This run uses the IHP SG13G2 PDK with a modified .lib file. The gates' delay, capacitance and power values were changed, so the results differ from those of the original IHP SG13G2. The other PDK files (.lef, .gds, wire RC) are unchanged.

### config.mk
export PLATFORM = ihp-sg13g2
export DESIGN_NAME = game_timer_ctrl
export DESIGN_NICKNAME = d
export VERILOG_FILES = /design/src/rtl/game_timer_pkg.sv /design/src/rtl/bcd_down_counter.sv /design/src/rtl/game_timer_ctrl.sv
export SDC_FILE = /design/constraint.sdc
export NUM_CORES = 1
export LEC_CHECK = 0
export ABC_CLOCK_PERIOD_IN_PS = 1430
export BUFFER_PORTS_ARGS = -buffer_cell sg13g2_buf_2
export CORE_AREA = 22 22 85 88
export DETAILED_ROUTE_END_ITERATION = 12
export DIE_AREA = 0 0 107 110
export GPL_TIMING_DRIVEN = 0
export LIB_FILES = /design/modified/sg13g2_stdcell_typ_1p20V_25C.lib
export PLACE_DENSITY = 0.71
export SLEW_MARGIN = 10
export SYNTH_ARGS = -nofsm -noshare
export SYNTH_HDL_FRONTEND = slang
export SYNTH_SLANG_ARGS = --single-unit
### constraint.sdc
create_clock -name clk -period 1.43 [get_ports clk]
set_clock_uncertainty 0.15 [all_clocks]
set_input_delay 0.0715 -clock clk [delete_from_list [all_inputs] [get_ports clk]]
set_output_delay 0.0715 -clock clk [all_outputs]
set_load 0.1 [all_outputs]
### src/rtl/game_timer_pkg.sv
// Shared types and constants for the shot-clock countdown controller.
package game_timer_pkg;

  localparam int SEC_W = 7;
  localparam int BCD_W = 4;

  typedef enum logic [1:0] {
    ST_IDLE    = 2'd0,
    ST_RUN     = 2'd1,
    ST_PAUSE   = 2'd2,
    ST_EXPIRED = 2'd3
  } timer_state_t;

  // Binary (0..99) to packed two-digit BCD {tens, ones}.
  function automatic logic [2*BCD_W-1:0] bin_to_bcd(input logic [SEC_W-1:0] bin);
    logic [BCD_W-1:0] tens_v;
    logic [BCD_W-1:0] ones_v;
    tens_v = BCD_W'(bin / 7'd10);
    ones_v = BCD_W'(bin - (SEC_W'(tens_v) * 7'd10));
    return {tens_v, ones_v};
  endfunction

endpackage

### src/rtl/bcd_down_counter.sv
// Two-digit BCD down-counter that tracks the binary seconds count.
module bcd_down_counter
  import game_timer_pkg::*;
(
  input  logic             clk,
  input  logic             reset,
  input  logic             load,
  input  logic [SEC_W-1:0] load_val,
  input  logic             dec,
  output logic [BCD_W-1:0] tens,
  output logic [BCD_W-1:0] ones
);

  logic [BCD_W-1:0] tens_q, tens_d;
  logic [BCD_W-1:0] ones_q, ones_d;

  // Next digit values: load converts, decrement borrows ones -> tens, 00 holds.
  always_comb begin
    tens_d = tens_q;
    ones_d = ones_q;
    if (load) begin
      {tens_d, ones_d} = bin_to_bcd(load_val);
    end else if (dec) begin
      if (ones_q != 4'd0) begin
        ones_d = ones_q - 4'd1;
      end else if (tens_q != 4'd0) begin
        tens_d = tens_q - 4'd1;
        ones_d = 4'd9;
      end else begin
        tens_d = tens_q;
        ones_d = ones_q;
      end
    end else begin
      tens_d = tens_q;
      ones_d = ones_q;
    end
  end

  // Digit registers.
  always_ff @(posedge clk) begin
    if (reset) begin
      tens_q <= 4'd0;
      ones_q <= 4'd0;
    end else begin
      tens_q <= tens_d;
      ones_q <= ones_d;
    end
  end

  assign tens = tens_q;
  assign ones = ones_q;

endmodule

### src/rtl/game_timer_ctrl.sv
// Shot-clock countdown controller: load / run / pause / expire / abort.
// Define GAME_TIMER_BCD_EN to drive tens/ones from a BCD down-counter.
module game_timer_ctrl
  import game_timer_pkg::*;
#(
  parameter int MAX_SEC  = 99,
  parameter int WARN_SEC = 5
) (
  input  logic             clk,
  input  logic             reset,
  input  logic             tick,
  input  logic             start,
  input  logic             pause,
  input  logic             resume,
  input  logic             stop,
  input  logic             fast_fwd,
  input  logic [SEC_W-1:0] load_val,
  output logic             turbo,
  output logic [SEC_W-1:0] secs_left,
  output logic [BCD_W-1:0] tens,
  output logic [BCD_W-1:0] ones,
  output logic             running,
  output logic             warning,
  output logic             expired,
  output logic [1:0]       state
);

  timer_state_t     state_q, state_d;
  logic [SEC_W-1:0] secs_q, secs_d;
  logic [SEC_W-1:0] start_val_s;
  logic             running_q, running_d;
  logic             warning_q, warning_d;
  logic             expired_q, expired_d;
  logic             turbo_q, turbo_d;

  assign start_val_s = (load_val > SEC_W'(MAX_SEC)) ? SEC_W'(MAX_SEC) : load_val;

  // Next state and count; stop > start > pause/resume > tick.
  always_comb begin
    state_d = state_q;
    secs_d  = secs_q;
    if (stop) begin
      state_d = ST_IDLE;
    end else if (start) begin
      secs_d  = start_val_s;
      state_d = (start_val_s == 7'd0) ? ST_EXPIRED : ST_RUN;
    end else begin
      case (state_q)
        ST_RUN: begin
          if (pause && !resume) begin
            state_d = ST_PAUSE;
          end else if (tick) begin
            if (secs_q > 7'd1) begin
              secs_d = secs_q - 7'd1;
            end else begin
              secs_d  = 7'd0;
              state_d = ST_EXPIRED;
            end
          end else begin
            state_d = ST_RUN;
          end
        end
        ST_PAUSE: begin
          if (resume && !pause) begin
            state_d = ST_RUN;
          end else begin
            state_d = ST_PAUSE;
          end
        end
        default: state_d = state_q;
      endcase
    end

    // A zero-value start re-arms the pulse even when already expired.
    expired_d = (state_d == ST_EXPIRED) &&
                ((state_q != ST_EXPIRED) || (start && !stop));
    running_d = (state_d == ST_RUN);
    warning_d = ((state_d == ST_RUN) || (state_d == ST_PAUSE)) &&
                (secs_d != 7'd0) && (secs_d <= SEC_W'(WARN_SEC));
    turbo_d   = fast_fwd && (state_q == ST_RUN);
  end

  // State and output registers.
  always_ff @(posedge clk) begin
    if (reset) begin
      state_q   <= ST_IDLE;
      secs_q    <= 7'd0;
      running_q <= 1'b0;
      warning_q <= 1'b0;
      expired_q <= 1'b0;
      turbo_q   <= 1'b0;
    end else begin
      state_q   <= state_d;
      secs_q    <= secs_d;
      running_q <= running_d;
      warning_q <= warning_d;
      expired_q <= expired_d;
      turbo_q   <= turbo_d;
    end
  end

  assign state     = state_q;
  assign secs_left = secs_q;
  assign running   = running_q;
  assign warning   = warning_q;
  assign expired   = expired_q;
  assign turbo     = turbo_q;

`ifdef GAME_TIMER_BCD_EN
  logic bcd_load_s;
  logic bcd_dec_s;

  assign bcd_load_s = start && !stop;
  assign bcd_dec_s  = !bcd_load_s && (secs_d < secs_q);

  bcd_down_counter u_bcd (
    .clk      (clk),
    .reset    (reset),
    .load     (bcd_load_s),
    .load_val (start_val_s),
    .dec      (bcd_dec_s),
    .tens     (tens),
    .ones     (ones)
  );
`else
  assign tens = {BCD_W{1'b0}};
  assign ones = {BCD_W{1'b0}};
`endif

endmodule

### ihp-sg13g2_excerpts/config.mk
# From ihp-sg13g2/config.mk (excerpt)
# The design's config.mk overrides what is set with ?=.
export DONT_USE_CELLS += \
sg13g2_lgcp_1 \
sg13g2_sighold \
sg13g2_slgcp_1 \
sg13g2_dfrbp_2
export IO_PLACER_V ?= Metal2
export IO_PLACER_H ?= Metal3
export CORE_MARGIN ?= 17.5
export PLACE_DENSITY ?= 0.65
export MIN_ROUTING_LAYER    ?= Metal2
export MAX_ROUTING_LAYER    ?= Metal5
### ihp-sg13g2_excerpts/tech.lef
# From ihp-sg13g2/lef/sg13g2_tech.lef (excerpt)
LAYER Metal2
  TYPE ROUTING ;
  DIRECTION VERTICAL ;
  PITCH 0.48 ;
  WIDTH 0.20 ;
END Metal2
LAYER Metal3
  TYPE ROUTING ;
  DIRECTION HORIZONTAL ;
  PITCH 0.42 ;
  WIDTH 0.20 ;
END Metal3
LAYER Metal4
  TYPE ROUTING ;
  DIRECTION VERTICAL ;
  PITCH 0.48 ;
  WIDTH 0.20 ;
END Metal4
LAYER Metal5
  TYPE ROUTING ;
  DIRECTION HORIZONTAL ;
  PITCH 0.42 ;
  WIDTH 0.20 ;
END Metal5
# From ihp-sg13g2/lef/sg13g2_stdcell.lef (excerpt)
SITE CoreSite
  CLASS CORE ;
  SIZE 0.48 BY 3.78 ;
END CoreSite
### ihp-sg13g2_excerpts/setRC.tcl
# From ihp-sg13g2/setRC.tcl (excerpt)
# Resistance in kohm and capacitance in pF, per um of wire. Final timing uses extracted values instead.
set_layer_rc -layer Metal2 -resistance 2.53519E-03 -capacitance 1.69121E-04
set_layer_rc -layer Metal3 -resistance 1.54329E-03 -capacitance 1.82832E-04
set_layer_rc -layer Metal4 -resistance 6.31424E-04 -capacitance 1.66454E-04
set_layer_rc -layer Metal5 -resistance 6.84051E-04 -capacitance 8.57431E-05
set_wire_rc -signal -resistance 2.07259E-03 -capacitance 1.73072E-04
set_wire_rc -clock -resistance 2.48603E-03 -capacitance 1.44812E-04
### ihp-sg13g2_excerpts/modified/cells.lib
/* Modified .lib (not the original IHP SG13G2 values) */
/* Excerpt of the modified library that the flow read. Cells: for some kinds of gate, the type with
   the most instances after synthesis. Some cells of the worst setup path after synthesis are
   included. Some of that path's arcs have their delay table, with only the index points near the
   path's slews and loads. Where several tables fit an arc's edges, the slowest sets its delay;
   tables that set no delay on this path are left out. The other tables are samples, cut to their
   first index points. Everything else is left out. */
/* /design/modified/sg13g2_stdcell_typ_1p20V_25C.lib (modified) */
library (sg13g2_stdcell_typ_1p20V_25C) {
  delay_model : table_lookup;
  capacitive_load_unit (1,pf);
  leakage_power_unit : "1pW";
  time_unit : "1ns";
  voltage_unit : "1V";
  nom_voltage : 1.2;
  power_lut_template (POWER_7x7ds1) {
    variable_1 : input_transition_time;
    variable_2 : total_output_net_capacitance;
  }
  lu_table_template (TIMING_DELAY_7x7ds1) {
    variable_1 : input_net_transition;
    variable_2 : total_output_net_capacitance;
  }
  power_lut_template (passive_POWER_7x1ds1) {
    variable_1 : input_transition_time;
  }
  cell (sg13g2_a21oi_1) {
    area : 9.072;
    cell_leakage_power : 99.595;
    pin (Y) {
      direction : "output";
      function : "!((A1*A2)+B1)";
      timing () {
        related_pin : "A1";
        timing_sense : negative_unate;
        timing_type : combinational;
        cell_rise (TIMING_DELAY_7x7ds1) {
          index_1 ("0.0186, 0.0966, 0.174");
          index_2 ("0.001, 0.0234");
          values ( \
            "0.0342444, 0.130453", \
            "0.0530329, 0.154148", \
            "0.0633177, 0.17407" \
          );
        }
      }
      internal_power () {
        related_pin : "B1";
        rise_power (POWER_7x7ds1) {
          index_1 ("0.0186, 0.0966");
          index_2 ("0.001, 0.0234, 0.039");
          values ( \
            "0.00189611, 0.00227442, 0.00223953", \
            "0.00184585, 0.00206401, 0.00210462" \
          );
        }
      }
    }
    pin (A1) {
      direction : "input";
      capacitance : 0.0030742;
    }
    pin (A2) {
      direction : "input";
      capacitance : 0.00311048;
    }
    pin (B1) {
      direction : "input";
      capacitance : 0.00293586;
    }
  }
  cell (sg13g2_and4_1) {
    area : 14.5152;
    cell_leakage_power : 91.1454;
    pin (X) {
      direction : "output";
      function : "(A*B*C*D)";
      timing () {
        related_pin : "A";
        timing_sense : positive_unate;
        timing_type : combinational;
        cell_rise (TIMING_DELAY_7x7ds1) {
          index_1 ("0.0186, 0.0966, 0.174");
          index_2 ("0.001, 0.0234");
          values ( \
            "0.108094, 0.186817", \
            "0.136667, 0.216042", \
            "0.160004, 0.24025" \
          );
        }
      }
    }
    pin (A) {
      direction : "input";
      capacitance : 0.00255935;
    }
    pin (B) {
      direction : "input";
      capacitance : 0.00269545;
    }
    pin (C) {
      direction : "input";
      capacitance : 0.00269049;
    }
    pin (D) {
      direction : "input";
      capacitance : 0.00269908;
    }
  }
  cell (sg13g2_buf_1) {
    area : 7.2576;
    cell_leakage_power : 61.7775;
    pin (X) {
      direction : "output";
      function : "A";
    }
    pin (A) {
      direction : "input";
      capacitance : 0.00228602;
    }
  }
  cell (sg13g2_buf_4) {
    area : 14.5152;
    pin (X) {
      direction : "output";
      function : "A";
      timing () {
        related_pin : "A";
        timing_sense : positive_unate;
        timing_type : combinational;
        cell_fall (TIMING_DELAY_7x7ds1) {
          index_1 ("0.0186, 0.0966");
          index_2 ("0.001, 0.0936");
          values ( \
            "0.0636935, 0.129179", \
            "0.101842, 0.168356" \
          );
        }
      }
    }
    pin (A) {
      direction : "input";
      capacitance : 0.00373917;
    }
  }
  cell (sg13g2_dfrbpq_1) {
    area : 48.9888;
    cell_leakage_power : 311.415;
    pin (Q) {
      direction : "output";
      function : "IQ";
      timing () {
        related_pin : "CLK";
        timing_sense : non_unate;
        timing_type : rising_edge;
        cell_rise (TIMING_DELAY_7x7ds1) {
          index_1 ("0.0186, 0.0966, 0.174");
          index_2 ("0.108, 0.18");
          values ( \
            "0.319399, 0.458823", \
            "0.345987, 0.4855", \
            "0.363829, 0.503287" \
          );
        }
      }
    }
    pin (CLK) {
      direction : "input";
      capacitance : 0.00268659;
      internal_power () {
        rise_power (passive_POWER_7x1ds1) {
          index_1 ("0.0186, 0.0966");
          values ( \
            "0.0144713, 0.0139653" \
          );
        }
      }
    }
    pin (D) {
      direction : "input";
      capacitance : 0.00137703;
    }
    pin (RESET_B) {
      direction : "input";
      capacitance : 0.00493406;
    }
    ff (IQ,IQN) {
      clear : "RESET_B'";
      clocked_on : "CLK";
      next_state : "D";
    }
  }
  cell (sg13g2_inv_1) {
    area : 5.4432;
    cell_leakage_power : 62.3732;
    pin (Y) {
      direction : "output";
      function : "!(A)";
      timing () {
        related_pin : "A";
        timing_sense : negative_unate;
        timing_type : combinational;
        cell_rise (TIMING_DELAY_7x7ds1) {
          index_1 ("0.0186, 0.0966, 0.174");
          index_2 ("0.001, 0.0234, 0.039");
          values ( \
            "0.0162461, 0.0670686, 0.101228", \
            "0.0314684, 0.100629, 0.13615", \
            "0.0390728, 0.127214, 0.166877" \
          );
        }
      }
    }
    pin (A) {
      direction : "input";
      capacitance : 0.0028101;
    }
  }
  cell (sg13g2_mux2_2) {
    area : 19.9584;
    cell_leakage_power : 309.292;
    pin (X) {
      direction : "output";
      function : "(!S*A0)+(S*A1)";
      timing () {
        related_pin : "S";
        timing_sense : negative_unate;
        timing_type : combinational;
        when : "(A0 * !A1)";
        cell_fall (TIMING_DELAY_7x7ds1) {
          index_1 ("0.0186, 0.0966, 0.174");
          index_2 ("0.001, 0.0468");
          values ( \
            "0.126368, 0.188458", \
            "0.15272, 0.215009", \
            "0.169553, 0.231688" \
          );
        }
      }
    }
    pin (A0) {
      direction : "input";
      capacitance : 0.00310473;
    }
    pin (A1) {
      direction : "input";
      capacitance : 0.0032203;
    }
    pin (S) {
      direction : "input";
      capacitance : 0.00564724;
    }
  }
  cell (sg13g2_nand2_1) {
    area : 7.2576;
    cell_leakage_power : 38.1854;
    pin (Y) {
      direction : "output";
      function : "!(A*B)";
    }
    pin (A) {
      direction : "input";
      capacitance : 0.00305909;
    }
    pin (B) {
      direction : "input";
      capacitance : 0.00315681;
    }
  }
  cell (sg13g2_nand3b_1) {
    area : 12.7008;
    pin (Y) {
      direction : "output";
      function : "!(!A_N*B*C)";
      timing () {
        related_pin : "C";
        timing_sense : negative_unate;
        timing_type : combinational;
        cell_fall (TIMING_DELAY_7x7ds1) {
          index_1 ("0.174, 0.3294, 0.6408, 1.263");
          index_2 ("0.001, 0.0234, 0.039");
          values ( \
            "0.081544, 0.202422, 0.27837", \
            "0.100202, 0.2383, 0.31856", \
            "0.124838, 0.297962, 0.387944", \
            "0.155294, 0.390671, 0.499074" \
          );
        }
      }
    }
    pin (A_N) {
      direction : "input";
      capacitance : 0.00235591;
    }
    pin (B) {
      direction : "input";
      capacitance : 0.00315148;
    }
    pin (C) {
      direction : "input";
      capacitance : 0.00316923;
    }
  }
  cell (sg13g2_nor2_1) {
    area : 7.2576;
    cell_leakage_power : 53.071;
    pin (Y) {
      direction : "output";
      function : "!(A+B)";
    }
    pin (A) {
      direction : "input";
      capacitance : 0.00316231;
    }
    pin (B) {
      direction : "input";
      capacitance : 0.00303582;
    }
  }
  cell (sg13g2_nor4_2) {
    area : 21.7728;
    pin (Y) {
      direction : "output";
      function : "!(A+B+C+D)";
      timing () {
        related_pin : "A";
        timing_sense : negative_unate;
        timing_type : combinational;
        cell_rise (TIMING_DELAY_7x7ds1) {
          index_1 ("0.0186, 0.0966, 0.174");
          index_2 ("0.001, 0.0468");
          values ( \
            "0.0934114, 0.324336", \
            "0.114794, 0.346181", \
            "0.128784, 0.362589" \
          );
        }
      }
      timing () {
        related_pin : "C";
        timing_sense : negative_unate;
        timing_type : combinational;
        cell_rise (TIMING_DELAY_7x7ds1) {
          index_1 ("0.0186, 0.0966");
          index_2 ("0.001, 0.0468, 0.078");
          values ( \
            "0.0768513, 0.307865, 0.462796", \
            "0.0967386, 0.329808, 0.485208" \
          );
        }
      }
    }
    pin (A) {
      direction : "input";
      capacitance : 0.00598924;
    }
    pin (B) {
      direction : "input";
      capacitance : 0.00594585;
    }
    pin (C) {
      direction : "input";
      capacitance : 0.00589894;
    }
    pin (D) {
      direction : "input";
      capacitance : 0.00575533;
    }
  }
  cell (sg13g2_o21ai_1) {
    area : 9.072;
    cell_leakage_power : 102.578;
    pin (Y) {
      direction : "output";
      function : "!((A1+A2)*B1)";
      timing () {
        related_pin : "A1";
        timing_sense : negative_unate;
        timing_type : combinational;
        cell_rise (TIMING_DELAY_7x7ds1) {
          index_1 ("0.0186, 0.0966, 0.174");
          index_2 ("0.001, 0.0234");
          values ( \
            "0.0521364, 0.174429", \
            "0.0743717, 0.199705", \
            "0.0888295, 0.221337" \
          );
        }
      }
      internal_power () {
        related_pin : "B1";
        rise_power (POWER_7x7ds1) {
          index_1 ("0.0186, 0.0966, 0.174");
          index_2 ("0.001, 0.0234");
          values ( \
            "0.00238207, 0.00310443", \
            "0.00216635, 0.00277245", \
            "0.00237491, 0.00256898" \
          );
        }
      }
    }
    pin (A1) {
      direction : "input";
      capacitance : 0.00340527;
    }
    pin (A2) {
      direction : "input";
      capacitance : 0.00337401;
    }
    pin (B1) {
      direction : "input";
      capacitance : 0.00324173;
    }
  }
  cell (sg13g2_or4_1) {
    area : 14.5152;
    cell_leakage_power : 91.8407;
    pin (X) {
      direction : "output";
      function : "(A+B+C+D)";
      timing () {
        related_pin : "A";
        timing_sense : positive_unate;
        timing_type : combinational;
        cell_rise (TIMING_DELAY_7x7ds1) {
          index_1 ("0.0186, 0.0966, 0.174");
          index_2 ("0.001, 0.0234, 0.039");
          values ( \
            "0.0466095, 0.0946618, 0.125149", \
            "0.0763347, 0.124281, 0.154779", \
            "0.0968753, 0.145674, 0.176061" \
          );
        }
      }
    }
    pin (A) {
      direction : "input";
      capacitance : 0.00320893;
    }
    pin (B) {
      direction : "input";
      capacitance : 0.00309647;
    }
    pin (C) {
      direction : "input";
      capacitance : 0.00305584;
    }
    pin (D) {
      direction : "input";
      capacitance : 0.00295404;
    }
  }
  cell (sg13g2_tiehi) {
    area : 7.2576;
    cell_leakage_power : 30.1944;
    pin (L_HI) {
      direction : "output";
      function : "1";
    }
  }
  cell (sg13g2_xor2_1) {
    area : 14.5152;
    cell_leakage_power : 109.042;
    pin (X) {
      direction : "output";
      function : "(A^B)";
      timing () {
        related_pin : "A";
        timing_sense : non_unate;
        timing_type : combinational;
        cell_rise (TIMING_DELAY_7x7ds1) {
          index_1 ("0.0186, 0.0966");
          index_2 ("0.001, 0.0234");
          values ( \
            "0.0416956, 0.135374", \
            "0.0620111, 0.158875" \
          );
        }
      }
    }
    pin (A) {
      direction : "input";
      capacitance : 0.00620489;
    }
    pin (B) {
      direction : "input";
      capacitance : 0.00554646;
    }
  }
}
# results with the modified .lib
Cells and area after synthesis, for the excerpt's cell types
{"lib_cell": "dfrbpq_1", "n": 13, "total_area_um2": 636.9}
{"lib_cell": "nor2_1", "n": 13, "total_area_um2": 94.3}
{"lib_cell": "a21oi_1", "n": 11, "total_area_um2": 99.8}
{"lib_cell": "o21ai_1", "n": 11, "total_area_um2": 99.8}
{"lib_cell": "buf_1", "n": 9, "total_area_um2": 65.3}
{"lib_cell": "inv_1", "n": 6, "total_area_um2": 32.7}
{"lib_cell": "or4_1", "n": 4, "total_area_um2": 58.1}
{"lib_cell": "nand2_1", "n": 3, "total_area_um2": 21.8}
{"lib_cell": "nor4_2", "n": 2, "total_area_um2": 43.5}
{"lib_cell": "buf_4", "n": 2, "total_area_um2": 29.0}
{"lib_cell": "nand3b_1", "n": 2, "total_area_um2": 25.4}
{"lib_cell": "mux2_2", "n": 1, "total_area_um2": 20.0}
{"lib_cell": "and4_1", "n": 1, "total_area_um2": 14.5}
{"lib_cell": "xor2_1", "n": 1, "total_area_um2": 14.5}
{"lib_cell": "tiehi", "n": 1, "total_area_um2": 7.3}
{"lib_cell": "other types (20)", "n": 40, "total_area_um2": 455.4}
{"lib_cell": "total", "n": 120, "total_area_um2": 1718.2}

Worst setup path after synthesis, arc by arc
Ideal clock, no wire load.
{"block": "synth_path_start", "kind": "register to register", "launch_clk_at_ns": 0.0000}
{"lib_cell": "dfrbpq_1", "pins": "CLK to Q", "edge_in_out": "rise to rise", "input_transition_ns": 0.0000, "output_load_pF": 0.1220, "cell_delay_ns": 0.3402}
{"lib_cell": "nand3b_1", "pins": "C to Y", "edge_in_out": "rise to fall", "input_transition_ns": 0.3491, "output_load_pF": 0.0036, "cell_delay_ns": 0.1179}
{"lib_cell": "buf_4", "pins": "A to X", "edge_in_out": "fall to fall", "input_transition_ns": 0.0692, "output_load_pF": 0.0266, "cell_delay_ns": 0.1068}
{"lib_cell": "nor3_1", "pins": "B to Y", "edge_in_out": "fall to rise", "input_transition_ns": 0.0372, "output_load_pF": 0.0031, "cell_delay_ns": 0.0809}
{"lib_cell": "nor3_1", "pins": "B to Y", "edge_in_out": "rise to fall", "input_transition_ns": 0.0695, "output_load_pF": 0.0059, "cell_delay_ns": 0.0496}
{"lib_cell": "nor4_2", "pins": "C to Y", "edge_in_out": "fall to rise", "input_transition_ns": 0.0335, "output_load_pF": 0.0139, "cell_delay_ns": 0.1460}
{"lib_cell": "mux2_2", "pins": "S to X", "edge_in_out": "rise to fall", "input_transition_ns": 0.1495, "output_load_pF": 0.0061, "cell_delay_ns": 0.1711}
{"lib_cell": "nor4_2", "pins": "A to Y", "edge_in_out": "fall to rise", "input_transition_ns": 0.0329, "output_load_pF": 0.0014, "cell_delay_ns": 0.0992}
{"block": "synth_capture", "arrival_time_ns": 1.1118, "required_time_ns": 1.1880, "path_slack_ns": 0.0762}

# results with the modified .lib
==> impl_metrics.json <==
{
  "status": "finished clean",
  "die-height_um": 110,
  "nets": 193,
  "first_iter_violations": 169,
  "yosysTopAreaCellShare": 0.3707,
  "cp-start-kind": "flop",
  "io_pins": 36,
  "worstSetupPathType": "flop to flop",
  "wl_mm": 3.897,
  "synth-seq-area-share": 0.3707,
  "grt_max_degree": 9,
  "cts_setup_buffers": 0,
  "ir_drop_mv": 3.885,
  "die-width_um": 107,
  "synth.avg_cell_area_um2": 14.32,
  "numClockSinks": 13,
  "max_freq_mhz": 787.1,
  "drc": 0,
  "cap_viol_max_count": 0,
  "p_leak_nw": 66.77,
  "antenna_found_initial": 0,
  "synth_xor_area_frac": 0.008448,
  "fill_cells": 241,
  "grt_util_all_layers": 0.04699,
  "setup_viol": 0,
  "ys_ff_latch": 13,
  "syn-cell-area_mm2": 0.001718,
  "synthMuxAreaShare": 0.02218,
  "synth_area_leaders": "dfrbpq_1 (37%), a21oi_1 (5.8%), o21ai_1 (5.8%)",
  "report.final.hold_viol_count": 0,
  "cts_buffers": 3,
  "period_needed_ns": 1.270,
  "period_share": 0.8885,
  "rsz0062_at_grt": "no",
  "cts_root_buf": "buf_2",
  "tapCellCount": 0,
  "drv_fanout": 0,
  "holdCritPathClass": "input port to flop",
  "num_rows": 17,
  "cts_tree": "done",
  "ant_nets": 0,
  "htree_levels": 1,
  "layout_commonest_cell": "buf_2",
  "core_region_area_mm2": 0.004041,
  "dieArea_mm2": 0.01177,
  "clock_latency_ns": 0.17,
  "syn_to_final_growth_pct": 29.67,
  "clk_pin_slew_worst_paths_ns": 0.07,
  "portBuffers": 26,
  "synth_comb_area_leader": "simple AND/OR/NAND/NOR gates",
  "grt_pass1_vias": 1000,
  "synthCells": 120,
  "drive_gt1_frac": 0.2203,
  "critical_path_required_ns": 1.36,
  "grt_overflow_total": 0,
  "dr_total_vias": 1029,
  "start_util": 0.4252,
  "synthFlopType": "dfrbpq_1",
  "grt_first_pass_wirelength_mm": 6.069,
  "power_w": 0.001008,
  "via_per_inst": 5.814,
  "diodes": 0,
  "cp_max_fo": 8,
  "wire_per_inst_um": 22.02,
  "ys_types": 35,
  "worst_slew_pin_slew_ns": 0.2232,
  "tns_ns": 0,
  "ys_warn_count": 1,
  "maxSlewViolCount": 0,
  "relSlewSlack": 0.9110,
  "gp_congestion": 0.4946,
  "end_kind": "flop",
  "firstDrtPassIters": 4,
  "synthSimpleGateAreaFrac": 0.3390,
  "synth_top_area_cell": "dfrbpq_1",
  "clockBufferDepth": 2,
  "synth_compound_area_frac": 0.1637,
  "dp_hpwl_mm": 3.244,
  "p_per_area_mw_per_mm2": 452.2,
  "final_cell_mix": "buf_2 (29), nor2_1 (13), dfrbpq_1 (13), tiehi (13), buf_1 (12)",
  "cp.arrival_ns": 1.20
}
-- where the power goes --
part / switching (W) / internal (W) / total [W]
Combinational: 0.000164 / 0.0000616 / 0.000226
Sequential: 0.0000130 / 0.000662 / 0.000675
Clock: 0.0000700 / 0.0000361 / 0.000106
-- cells by family after synthesis --
kind of cell              count (synthesis)
and+or+nand+nor                          56
AOI/OAI and AO/OA                        28
buffers and inverters                    18
DFF                                      13
muxes                                     2
other                                     2
xor gates and xnor gates                  1
-- stage by stage --
step | setup slack (ns) | cells | utilization | area [um^2] | hold WS [ns]
after CTS | 0.1625 | 177 | 0.5514 | 2228 | 0.002844
final | 0.1595 | 177 | 0.5514 | 2228 | 0.01341
after global placement | 0.2005 | 165 | 0.5177 | 2092 | 0.05431
after floorplan | 0.07625 | 139 | - | 1856 | -0.03085
after detailed placement | 0.1852 | 168 | 0.5231 | 2114 | 0.05679
after global routing | 0.09270 | 177 | 0.5514 | 2228 | 0.01638
-- synthesized netlist by cell type, types with 2 or more instances --
| library cell | instances |
|---|---|
| dfrbpq_1 | 13 |
| nor2_1 | 13 |
| a21oi_1 | 11 |
| o21ai_1 | 11 |
| buf_1 | 9 |
| nor3_1 | 7 |
| inv_1 | 6 |
| nor4_1 | 6 |
| a221oi_1 | 4 |
| nor2b_1 | 4 |
| or4_1 | 4 |
| nand2_1 | 3 |
| buf_4 | 2 |
| nand2b_1 | 2 |
| nand3b_1 | 2 |
| nand4_1 | 2 |
| nor4_2 | 2 |
| or3_1 | 2 |
-- final timing paths --
kind | depth (start not counted) | slack [ns] | end | start
setup reg to reg | 7 | 0.16 | warning | state[0]
setup / recovery | 7 | 0.16 | warning | state[0]
hold / removal | 4 | 0.01 | secs_left[6] | load_val[6]
hold reg to reg | 2 | 0.11 | turbo | state[0]
-- routing by layer --
layer	routed length (um)	share of wire	GRT usage	up-vias
Metal1	-	-	-	535
Metal2	2024	0.52	0.1230	439
Metal3	1648	0.42	0.07070	51
Metal4	203	0.052	0	4
Metal5	20	0.0051	0	-
-- area by class of cell --
cell class | instances | area [um^2] | share of cell area
Buffer | 12 | 117.9 | 0.05293
Clock buffer | 3 | 27.22 | 0.01222
Clock inverter | 1 | 5.443 | 0.002443
Inverter | 6 | 32.66 | 0.01466
Multi-Input combinational cell | 87 | 916.3 | 0.4112
Sequential cell | 13 | 636.9 | 0.2858
Tie cell | 21 | 152.4 | 0.06840
Timing Repair Buffer | 34 | 339.3 | 0.1523
-- sequential cells by signal, summed over array words and instances, names as in the netlist --
| register | cells |
|---|---|
| state | 2 |
| expired | 1 |
| secs_left | 7 |
| warning | 1 |
| running | 1 |
| turbo | 1 |
-- critical path, stage by stage (launching register included) --
cell and delay [ns]:
dfrbpq_1 0.19, nand3b_1 0.09, buf_4 0.11, nor3_1 0.10, nor3_1 0.06, nor4_2 0.18
mux2_2 0.18, nor4_2 0.11
-- timing repair --
| item | CTS | global route |
|---|---|---|
| gates resized for setup | 0 | 0 |
| hold buffers | 5 | 0 |
| endpoints found under the setup margin | 0 | 0 |
| hold endpoints to repair | 7 | 0 |
Power figures use the tool's default switching activity.
